**src/rtl/twiddle_addr_gen.sv**
```systemverilog
// Quarter-wave twiddle address generator: phase accumulator folded onto one
// cos table, with negate/zero flags delayed to line up with ROM read data.
module twiddle_addr_gen #(
    parameter int unsigned MAX_LOG2_N  = 15,
    parameter int unsigned LOG2N_W     = 4,
    parameter int unsigned ROM_LATENCY = 2,
    parameter int unsigned ADDR_W      = MAX_LOG2_N - 2
) (
    input  logic                  clk_fft,
    input  logic                  reset_n,
    input  logic                  start,
    input  logic                  en,
    input  logic [LOG2N_W-1:0]    log2_n,
    input  logic [MAX_LOG2_N-1:0] step,
    output logic [ADDR_W-1:0]     rom_add_cos,
    output logic [ADDR_W-1:0]     rom_add_sin,
    output logic                  addr_valid,
    output logic [MAX_LOG2_N-1:0] count,
    output logic                  busy,
    output logic                  tw_valid,
    output logic                  tw_last,
    output logic                  cos_neg,
    output logic                  cos_zero,
    output logic                  sin_neg,
    output logic                  sin_zero
);

    localparam int unsigned LW = $clog2(MAX_LOG2_N + 1);
    localparam int unsigned PW = ROM_LATENCY * 6;
    localparam logic [MAX_LOG2_N-1:0] ONE_N = 1;
    localparam logic [MAX_LOG2_N-1:0] ALL1  = '1;

    localparam logic [0:0] ST_IDLE = 1'b0;
    localparam logic [0:0] ST_RUN  = 1'b1;

    logic [0:0]            state;
    logic [LW-1:0]         len_q;
    logic [MAX_LOG2_N-1:0] step_q;
    logic [MAX_LOG2_N-1:0] phase;
    logic [MAX_LOG2_N-1:0] n_q;

    logic                  restart, accept, frame_end;
    logic [LW-1:0]         len_in, len_sel, shamt;
    logic [MAX_LOG2_N-1:0] step_sel, inc, p_cur, n_cur, n_last;
    logic [1:0]            quad;
    logic [ADDR_W-1:0]     r, r_c;
    logic                  r_zero;
    logic [ADDR_W-1:0]     cos_a, sin_a;
    logic                  c_neg, c_zero, s_neg, s_zero;

    logic                  last1, cn1, cz1, sn1, sz1;
    logic [PW-1:0]         pipe;

    always_comb begin
        if (32'(log2_n) < 32'd4)
            len_in = LW'(4);
        else if (32'(log2_n) > MAX_LOG2_N)
            len_in = LW'(MAX_LOG2_N);
        else
            len_in = LW'(log2_n);
    end

    assign restart  = en & start;
    assign accept   = en & (start | (state == ST_RUN));
    assign len_sel  = restart ? len_in : len_q;
    assign step_sel = restart ? step : step_q;
    assign shamt    = LW'(MAX_LOG2_N) - len_sel;
    assign inc      = step_sel << shamt;
    assign p_cur    = restart ? '0 : phase;
    assign n_cur    = restart ? '0 : n_q;
    assign n_last   = ~(ALL1 << len_sel);
    assign frame_end = (n_cur == n_last);

    assign quad   = p_cur[MAX_LOG2_N-1 -: 2];
    assign r      = p_cur[ADDR_W-1:0];
    assign r_c    = '0 - r;
    assign r_zero = (r == '0);

    // Q-r wraps to address 0 when r=0; that point is the exact zero, so the
    // zero flag is raised and the negate flag suppressed.
    always_comb begin
        cos_a  = r;
        sin_a  = r_c;
        c_neg  = 1'b0;
        c_zero = 1'b0;
        s_neg  = 1'b0;
        s_zero = r_zero;
        case (quad)
            2'd1: begin
                cos_a  = r_c;  c_neg = ~r_zero; c_zero = r_zero;
                sin_a  = r;    s_neg = 1'b0;    s_zero = 1'b0;
            end
            2'd2: begin
                cos_a  = r;    c_neg = 1'b1;    c_zero = 1'b0;
                sin_a  = r_c;  s_neg = ~r_zero; s_zero = r_zero;
            end
            2'd3: begin
                cos_a  = r_c;  c_neg = 1'b0;    c_zero = r_zero;
                sin_a  = r;    s_neg = 1'b1;    s_zero = 1'b0;
            end
            default: ;
        endcase
    end

    always_ff @(posedge clk_fft or negedge reset_n) begin
        if (!reset_n) begin
            state  <= ST_IDLE;
            len_q  <= '0;
            step_q <= '0;
            phase  <= '0;
            n_q    <= '0;
        end else if (accept) begin
            state <= frame_end ? ST_IDLE : ST_RUN;
            phase <= p_cur + inc;
            n_q   <= n_cur + ONE_N;
            if (restart) begin
                len_q  <= len_in;
                step_q <= step;
            end
        end
    end

    always_ff @(posedge clk_fft or negedge reset_n) begin
        if (!reset_n) begin
            addr_valid  <= 1'b0;
            rom_add_cos <= '0;
            rom_add_sin <= '0;
            count       <= '0;
            last1       <= 1'b0;
            cn1         <= 1'b0;
            cz1         <= 1'b0;
            sn1         <= 1'b0;
            sz1         <= 1'b0;
        end else begin
            addr_valid <= accept;
            last1      <= accept & frame_end;
            if (accept) begin
                rom_add_cos <= cos_a;
                rom_add_sin <= sin_a;
                count       <= n_cur;
                cn1         <= c_neg;
                cz1         <= c_zero;
                sn1         <= s_neg;
                sz1         <= s_zero;
            end
        end
    end

    // Free-running shift so flags track ROM data even while en is low.
    always_ff @(posedge clk_fft or negedge reset_n) begin
        if (!reset_n)
            pipe <= '0;
        else
            pipe <= PW'({pipe, addr_valid, last1, cn1, cz1, sn1, sz1});
    end

    assign {tw_valid, tw_last, cos_neg, cos_zero, sin_neg, sin_zero} = pipe[PW-1 -: 6];
    assign busy = (state == ST_RUN);

endmodule

```
**config.mk**
```make
export PLATFORM = asap7
export DESIGN_NAME = twiddle_addr_gen
export DESIGN_NICKNAME = d
export VERILOG_FILES = /design/src/rtl/twiddle_addr_gen.sv
export SDC_FILE = /design/constraint.sdc
export NUM_CORES = 1
export LEC_CHECK = 0
export ABC_AREA = 1
export BUFFER_PORTS_ARGS = -buffer_cell BUFx2_ASAP7_75t_R
export CORE_MARGIN = 0.5
export CORE_UTILIZATION = 43
export CORNER = WC
export DETAILED_ROUTE_END_ITERATION = 7
export SLEW_MARGIN = 20
export SYNTH_ARGS = -nofsm -noshare
export SYNTH_HDL_FRONTEND = slang
export SYNTH_SLANG_ARGS = --single-unit
export TNS_END_PERCENT = 10
```
**constraint.sdc**
```tcl
# times in ps, capacitances in fF
create_clock -name clk_fft -period 1200 [get_ports clk_fft]
set_input_delay 60 -clock clk_fft [delete_from_list [all_inputs] [get_ports clk_fft]]
set_output_delay 60 -clock clk_fft [all_outputs]
set_load 10 [all_outputs]
```
# ---- Word level (Yosys, flattened, before mapping)
# Index checks and enable logic that the tools add are counted.
dict set report op_classes {
  addsub 4
  order_cmp 1
  n_eq_ne 4
  shifts 2
  n_mux 12
  bitwise_logic 6
  n_reduce_logical 2
}
# op count
set ops {}
lappend ops {{two-way mux 15 bit} 3}
lappend ops {{two-way mux 13 bit} 2}
lappend ops {{adder 15 x 1 -> 15 bit (second input constant)} 1}
lappend ops {{adder 15 bit} 1}
lappend ops {{equality test 15 bit} 1}
lappend ops {{inverter 15 bit} 1}
lappend ops {{left shift 15 x 4 -> 15 bit} 1}
lappend ops {{left shift 15 x 4 -> 15 bit (first input constant)} 1}
lappend ops {{zero test 13 bit} 1}
lappend ops {{subtractor 1 x 13 -> 13 bit (first input constant)} 1}
lappend ops {{two-way mux 4 bit} 2}
lappend ops {{equality test 2 bit (second input constant)} 2}
lappend ops {{< comparator 4 x 3 -> 1 bit (second input constant)} 1}
lappend ops {{one-hot mux 1 bit (2 select lines)} 2}
lappend ops {{subtractor 4 bit (first input constant)} 1}
lappend ops {{AND 1 bit} 3}
lappend ops {{two-way mux 1 bit} 3}
lappend ops {{equality test 2 x 1 -> 1 bit (second input constant)} 1}
lappend ops {{OR reduction 2 bit} 1}
lappend ops {{inverter 1 bit} 1}
lappend ops {{bitwise OR 1 bit} 1}
dict set report totals {
  ff_bits 109
  inputBits 23
  output_inout_bits 49
  elab_cells 46
}

# ---- Logic depth before layout (Yosys ltp)
# Gate-level depths: netlist of run 1.
dict set report logic_depth {
  ltp_word 7
  depth_mapped 18
  mapped_depth_nobuf 17
}

# ---- Worst setup path before layout of run 1
# Ideal clock, no wire load.
dict set report synth_timing {
  path_type {input to register}
  startpoint {input port start}
  endpoint {register phase[7]}
  setup_time_ps 40.5
  arrival_ps 699.1
  required_time_ps 1159.5
  slack_ps 460.4
  stages 17
  path_buffers 2
  cell_sequence {BUFx4f AND2x4 AOI21x1 INVx4 BUFx12f NAND2x2 NOR2x2 NAND2x1 NOR2x2 FAx1 INVx1 FAx1 OR2x2 OAI21x1 AOI21x1 XNOR2x2 OAI22x1}
}
dict set report synth_via {
  elab_chain_cells 5
  word_cells_on_any_way 9
  classes_between {add/sub: 2; shift: 1; mux: 3; bitwise: 3}
}
# element line
set synth_lines {}
lappend synth_lines {{start, declared} 11} ;# input logic start,
lappend synth_lines {{AND 1 bit} 63} ;# assign restart = en & start;
lappend synth_lines {{two-way mux 4 bit} --}
lappend synth_lines {{subtractor 4 bit} 67} ;# assign shamt = LW'(MAX_LOG2_N) - len_sel;
lappend synth_lines {{left shift 15 x 4 -> 15 bit} 68} ;# assign inc = step_sel << shamt;
lappend synth_lines {{adder 15 bit} 114} ;# phase <= p_cur + inc;
lappend synth_lines {{end signal, assigned} 114}
lappend synth_lines {{end, declared} 39} ;# logic [MAX_LOG2_N-1:0] phase;
# Parallel ways exist; a longest one is shown, timed or not.
# A chain may end at the register's enable or synchronous reset.

# ---- Worst setup path after layout of run 1
dict set report layout_timing {
  startpoint {input port en}
  endpoint {register phase[7]}
}
dict set report layout_via {
  elab_chain_cells 5
  word_cells_on_any_way 8
  classes_between {add/sub: 2; shift: 1; mux: 3; bitwise: 2}
}
# element line
set layout_lines {}
lappend layout_lines {{start, declared} 12} ;# input logic en,
lappend layout_lines {{AND 1 bit} 63}
lappend layout_lines {{two-way mux 4 bit} --}
lappend layout_lines {{subtractor 4 bit} 67}
lappend layout_lines {{left shift 15 x 4 -> 15 bit} 68}
lappend layout_lines {{adder 15 bit} 114}
# Parallel ways exist; a longest one is shown, timed or not.

==> impl_results.md, run 1 <==
- Peak Freq: 1.225 GHz
- Slew Viols, Final: 0
- Flop pwr share: 28.0%
- CP cell instances: BUFx2 > AND2x4 > NAND2x1 > OAI21x1 > INVx2 > NOR2x2 > NAND2x1 > NOR2x2 > FAx1 > INVx1 > FAx1 > OR2x2 > OAI21x1 > AOI21x1 > XNOR2x2 > OAI22x1
- PnR worst setup slack: roughly 380 ps
- Top FF cell, synth: DFFASRHQNx1
- Clock sink count: ~110
- DR WL/cell: 1.885 um
- Crit path capture type: flip-flop
- Remaining Overflow, GRT: 0
- Syn Area/Cell: 0.1255 um2
- Leading area contributor after synthesis: DFFASRHQNx1
- Util after Layout: 49.14%
- Largest net degree at the start of global routing: a little under 70
- Die area: 293.2 um2
- Clk slew on worst S/H paths: 51 ps
- Slew @ Worst Pin: about 200 ps
- Final Total Pwr: 0.3763 mW
- P_sw: approximately 0.18 mW
- Post-synth top area share: a little over a third
- Required time worst endpoint: approximately 1300 ps
- Pint: 0.1933 mW
- Tcrit/Tclk final: 68.04%
- RSZ-0062 raised after global routing: false
- Initial Util: 43.75%
- Comb pwr share: 59.1%
- Crit-path slowest cell: INVx2
- Iter 0 DRT Violations: 129
- Clock power share: 12.9%
- Layout Nets: 1081
- GRT Util Overall: 9.323%
- Die Ht: between 15 and 20 um
- Number of diodes: 0
- Row count: 59
- Yosys cell types: 38
- Cell count after synthesis: a little under 900
- CP startpoint kind: input port
- Hold WC Path Type: input port to flip-flop
- Endpoints failing hold: 0
- Post-Syn Area: 111.8 um2
- Multi-input logic area: between 50 and 60 um2
- Routed wire length: 2223 um
- Reg area: 40.94 um2
- Sw frac: about half
- Worst skew pair latency: 104 ps
- First-pass GRT wire length: 3596 um
- R2R cell count: 15
- Core ar.: 255.5 um2
- Reg2reg start: len_q[2]$_DFFE_PN0P_
- Share of cells above drive strength 1: 23.94%
- Final Setup Violations: 0
- Sink of the worst hold path: step_q[4]$_DFFE_PN0P_
- Area Overhead vs Synth: 12.31%
- Max-cap viol count: 0
- PD cells: 2997 nW/um2
- Routed vias: around 7800
- Ranking of synthesized cells by area: DFFASRHQNx1, AOI21x1, NAND2x1, AO21x1, OAI21x1
- Ports: approximately 70
- Leak: 1179 nW
- Seq/Total Area, Yosys: 36.62%
- Port bufs: 71
- Post-synthesis async set-or-reset flop share: 100.0%
- Setup slack, reg-to-reg: 399 ps
- Crit path buf inv count: 3
- Max clock buf depth: 2
- Max FO, Critical Path: 17
- Layout Cell Area excl Fill: 125.5 um2
- Setup Skew: 9.806 ps
- Reg-to-Reg End: phase[7]$_DFFE_PN0P_
- Fill count: 1481
- Post-DR vias/cell: between 6 and 7
- Vias in the first global route: 7241
- CTS Buf Count: 9
- Delay-heaviest family, CP: simple AND/OR/NAND/NOR gates
- First-pass DRT Iterations: 4
- Crit path arrival time: slightly below 900 ps
- Synth warnings: 1
- Worst slew margin: about 36%
- Worst vdd ir: 1.897 mV
- Flops & latches, synth: 108
- Min Tclk post-route: 816.5 ps
- Critical setup path kind: input port to flip-flop
- CTS tree: built
- Status: finished clean
- Post-DRT Antenna Nets: 0
- Hold Path Stages: 3
- Final GP Congestion: 0.5664
- TNS Setup: 0 ps
- H-tree depth: 3
- Final HPWL DP: 1660 um
- Setup Fix Bufs, Post-CTS: 0
- Place WS: ~280 ps
- Clock Root Buffer: BUFx4
- DP Area: around 120 um2
- Residual DRC count: 0
- Worst stage delay on the critical path: ~100 ps
- Width of the chip: 17.12 um
- Min-delay src: step[4]
## per-stage QoR
stage	instances	hold WS, ps
floorplan	998	31.75
global placement	1143	67.35
detailed placement	1145	68.21
CTS	1178	3.463
global route	1179	2.383
finish	1179	7.459
## cell type report
type                    instances  share of cell area (%)
multi-input cells             566                   47.02
flip-flops and latches        108                   32.61
repair buffers                 99                   5.946
inverters                     164                   5.853
tie cells                     108                   3.763
well taps                     118                   2.741
clock inverters                 7                   1.336
clock buffers                   9                  0.7316
## registers in the layout, summed over array words and instances, names as in the netlist, 4 cells and up
name,cells
rom_add_sin,12
rom_add_cos,13
count,15
n_q,15
pipe,12
phase,15
len_q,4
step_q,15
## worst max-delay path by stage
| stage | from | end | slack [ps] | cells after the start |
|---|---|---|---|---|
| after floorplan | start | phase[7]$_DFFE_PN0P_ | 460 | 17 |
| after global placement | en | phase[7]$_DFFE_PN0P_ | 299 | 16 |
| after detailed placement | en | phase[7]$_DFFE_PN0P_ | 280 | 16 |
| after CTS | en | phase[7]$_DFFE_PN0P_ | 393 | 16 |
| after global routing | en | phase[7]$_DFFE_PN0P_ | 358 | 16 |
| final | en | phase[7]$_DFFE_PN0P_ | 384 | 16 |
## tightest hold or removal path: cells and delay by family
kind	cells	cell delay [ps]
buffers and inverters	1	28
AO/OA/AOI/OAI	1	23
AND/OR/NAND/NOR	1	26
## timing repair
item                                   in CTS  in global routing
setup endpoints to repair                   0                  0
resized for setup                           0                  0
hold buffers                               17                  1
endpoints found under the hold margin      55                  1
## power by group through the flow
stage	clock, mW	sequential (mW)	combinational (mW)
floorplan	0	0.105	0.195
global placement	0	0.108	0.221
detailed placement	0	0.108	0.222
CTS	0.0498	0.105	0.223
global route	0.0520	0.106	0.233
finish	0.0487	0.105	0.222
## logic make-up (layout without fill, tap and decap cells)
logic type	after synthesis	count (layout)	share of synthesized area (%)
simple gates	258	258	21.31
flops	108	108	36.62
compound gates	274	274	26.54
other cells	1	108	0.03913
fa+ha+maj	2	2	0.3652
buf+inv	216	279	10.53
xor+xnor	32	32	4.591
## routing by layer
layer / share of wire, % / wire [um] / up-vias / GRT usage [%]
M7: 0 / 0 / - / 0
M6: 0 / 0 / 0 / 0
M5: 1.9 / 43 / 0 / 1.710
M4: 4.5 / 101 / 60 / 1.628
M3: 51 / 1133 / 287 / 19.23
M2: 43 / 945 / 4398 / 22.93
M1: - / - / 3048 / -
## Yosys cell counts (4+ instances only)
cell type    instances
OAI21x1             59
BUFx4f               5
BUFx2               37
DFFASRHQNx1        108
XOR2x2              25
AND2x2              54
NOR2x2               4
NAND2x1             91
XNOR2x2              7
OA21x2              26
OAI22x1              9
AO32x1               8
AOI21x1             71
INVx1              157
OA22x2               4
OR3x1                4
NAND3x1              8
NOR2x1              51
AO21x1              84
AND3x1              34
INVx2                5
AO22x1               6
BUFx3                7
## placed cells by master (no fill, tap or decap), types with 2 or more instances in the layout
master and instances:
INVx3 3, BUFx5 2, OA21x2 26, AND2x4 2
OR2x2 2, OR3x1 4, AND3x1 34, OAI21x1 59
CKINVDCx6p67 2, OAI22x1 9, AOI21x1 71, XOR2x2 25
NOR2x1 51, AO22x1 6, XNOR2x2 7, FAx1 2
AO21x1 84, NAND2x2 3, NOR2x2 4, AND2x2 54
AOI22x1 3, TIEHIx1 108, OA22x2 4, INVx6 2
BUFx2 93, INVx1 156, NAND3x1 8, INVx2 5
NAND2x1 91, AND4x1 3, AO32x1 8, OA211x2 3
BUFx4 10, DFFASRHQNx1 108
Power figures use the tool's default switching activity.
==> inputs of run 2 (changes only) <==
clock period = 788 ps   (was 1200 ps; I/O delays follow)
==> impl_results.md, run 2 (synthesized netlist as in run 1, its figures left out) <==
- Clock sink count: 108 (unchanged)
- Leak: 1209 nW (was 1179 nW)
- PD cells: 4506 nW/um2 (was 2997 nW/um2)
- Residual DRC count: 0 (unchanged)
- DR WL/cell: 1.905 um (was 1.885 um)
- Routed wire length: 2292 um (was 2223 um)
- M4 routed WL: 131 um (was 101 um)
- Setup Skew: 10.44 ps (was 9.806 ps)
- Tcrit/Tclk final: 89.63%
- Required time worst endpoint: 863 ps (was 1265 ps)
- Share of cells above drive strength 1: 25.62% (was 23.94%)
- CTS Buf Count: 9 (unchanged)
- Max FO, Critical Path: 20 (was 17)
- First-pass GRT wire length: 3648 um (was 3596 um)
- Layout Nets: 1105 (was 1081)
- Die Ht: 17.12 um (unchanged)
- Endpoints failing hold: 0 (unchanged)
- Die area: 293.2 um2 (unchanged)
- Worst slew margin: 39.97% (was 36.30%)
- Final Setup Violations: 0 (unchanged)
- Crit path arrival time: 781 ps (was 881 ps)
- Slew @ Worst Pin: 192.1 ps (was 203.8 ps)
- Final GP Congestion: 0.5820 (was 0.5664)
- Row count: 59 (unchanged)
- Most common cell after layout, fill and taps aside: INVx1 (unchanged)
- M3 wire length: 1189 um (was 1133 um)
- Core ar.: 255.5 um2 (unchanged)
- Hold WC Path Type: input port to flip-flop (unchanged)
- GRT Util Overall: 9.526% (was 9.323%)
- M2 WL: 925 um (was 945 um)
- Area Overhead vs Synth: 14.06% (was 12.31%)
- Final HPWL DP: 1681 um (was 1660 um)
- CTS tree: built (unchanged)
- Critical setup path kind: flip-flop to flip-flop (was input port to flip-flop)
- Most frequent cells in the layout: INVx1, BUFx2, DFFASRHQNx1, TIEHIx1, NAND2x1 (was INVx1, DFFASRHQNx1, TIEHIx1, BUFx2, NAND2x1)
- Largest net degree at the start of global routing: 61 (was 68)
- Peak Freq: 1.416 GHz
- CP startpoint kind: flip-flop (was input port)
- Width of the chip: 17.12 um (unchanged)
- Routed vias: 7949 (was 7793)
- TNS Setup: 0 ps (unchanged)
- Clk slew on worst S/H paths: 57 ps (was 51 ps)
- Crit path capture type: flip-flop (unchanged)
- Util after Layout: 49.91% (was 49.14%)
- Max clock buf depth: 2 (unchanged)
- Initial Util: 43.75% (unchanged)
- Iter 0 DRT Violations: 173 (was 129)
- Slew Viols, Final: 0 (unchanged)
- Min Tclk post-route: roughly 700 ps
- First-pass DRT Iterations: 4 (unchanged)
- Remaining Overflow, GRT: 0 (unchanged)
- Post-DRT Antenna Nets: 0 (unchanged)
- Place WS: 55.72 ps (was 279.8 ps)
- Dpl cells: 1154 (was 1145)
- Post-DR vias/cell: 6.608 (was 6.610)
- Ports: 72 (unchanged)
- Worst vdd ir: 3.104 mV (was 1.897 mV)
- Port bufs: 71 (unchanged)
- Clock Root Buffer: BUFx4 (unchanged)
- Fill count: 1489 (was 1481)
- Status: finished clean (unchanged)
- Max-cap viol count: 0 (unchanged)
- H-tree depth: 3 (unchanged)
- Number of diodes: 0 (unchanged)
- Worst skew pair latency: 106 ps (was 104 ps)
- Post-route insts no fill: 1203 (was 1179)
- RSZ-0062 raised after global routing: false (unchanged)
- Vias in the first global route: 7384 (was 7241)
- PnR worst setup slack: 81.70 ps (was 383.5 ps)
-- run 2: cell types whose count changed in the layout (fill, tap and decap cells not counted) --
cell | before | now
INVx4 | 1 | 2
BUFx4f | 1 | 0
INVx3 | 3 | 2
BUFx5 | 2 | 3
BUFx3 | 1 | 3
BUFx6f | 1 | 2
BUFx8 | 0 | 1
INVx5 | 0 | 1
BUFx2 | 93 | 113
INVx6 | 2 | 1
-- run 2: worst max-delay path: stages, from the launching register on --
cell and delay (ps):
DFFASRHQNx1 100, AOI21x1 27, INVx1 25, OAI21x1 37, BUFx5 73, NAND2x1 51, AOI21x1 42, OAI21x1 57
AND2x4 46, NOR2x1 23, OAI21x1 32, AOI21x1 36, OAI21x1 40, AOI21x1 26, AND2x2 36, OAI21x1 17
-- run 2: worst paths after layout --
| kind | slack [ps] | cells past startpoint | startpoint | end |
|---|---|---|---|---|
| worst max-delay path | 82 | 15 | len_q[0]$_DFFE_PN0P_ | phase[14]$_DFFE_PN0P_ |
| worst min-delay path | 4 | 4 | step[4] | step_q[4]$_DFFE_PN0P_ |
| worst max register to register | 82 | 15 | len_q[0]$_DFFE_PN0P_ | phase[14]$_DFFE_PN0P_ |
| worst min register to register | 66 | 1 | pipe[5]$_DFF_PN0_ | pipe[11]$_DFF_PN0_ |
| max in group asynchronous | 666 | 5 | reset_n | rom_add_sin[2]$_DFFE_PN0P_ |
| min in group asynchronous | 30 | 5 | reset_n | step_q[0]$_DFFE_PN0P_ |
-- run 2: layout make-up --
cell class	count	area, um2	area share, %
multi-input cells	566	59.03	46.30
flip-flops and latches	108	40.94	32.11
repair buffers	123	9.419	7.387
inverters	164	7.348	5.763
tie cells	108	4.724	3.705
well taps	118	3.441	2.699
clock inverters	7	1.677	1.315
clock buffers	9	0.9185	0.7204
-- run 2: timing repair --
item / 4_1_cts / 5_1_grt
setup buffers: 0 / 0
hold buffers: 33 / 0
hold endpoints to repair: 63 / 0
-- run 2: through the flow --
stage | hold WS, ps | cell area [um2] | total power, mW
floorplan | 11.15 | 116.5 | 0.4575
finish | 4.305 | 127.5 | 0.5746
global route | 0.4425 | 127.5 | 0.5962
global placement | 67.32 | 122.4 | 0.4999
CTS | 1.857 | 127.5 | 0.5772
detailed placement | 68.13 | 122.4 | 0.5006
-- run 2: per-layer routing --
layer	vias up	global-route usage, %	part of all wire (%)
M3	345	20.03	52
M5	0	1.805	2.0
M1	3096	-	-
M2	4441	22.86	40
M4	67	1.694	5.7
M6	0	0	0
M7	-	0	0
-- run 2: power breakdown --
group | switching, mW | leakage (nW) | internal, mW | total (mW)
Combinational | 0.212 | 939 | 0.126 | 0.340
Clock | 0.0517 | 31.3 | 0.0229 | 0.0746
Sequential | 0.0137 | 239 | 0.146 | 0.160
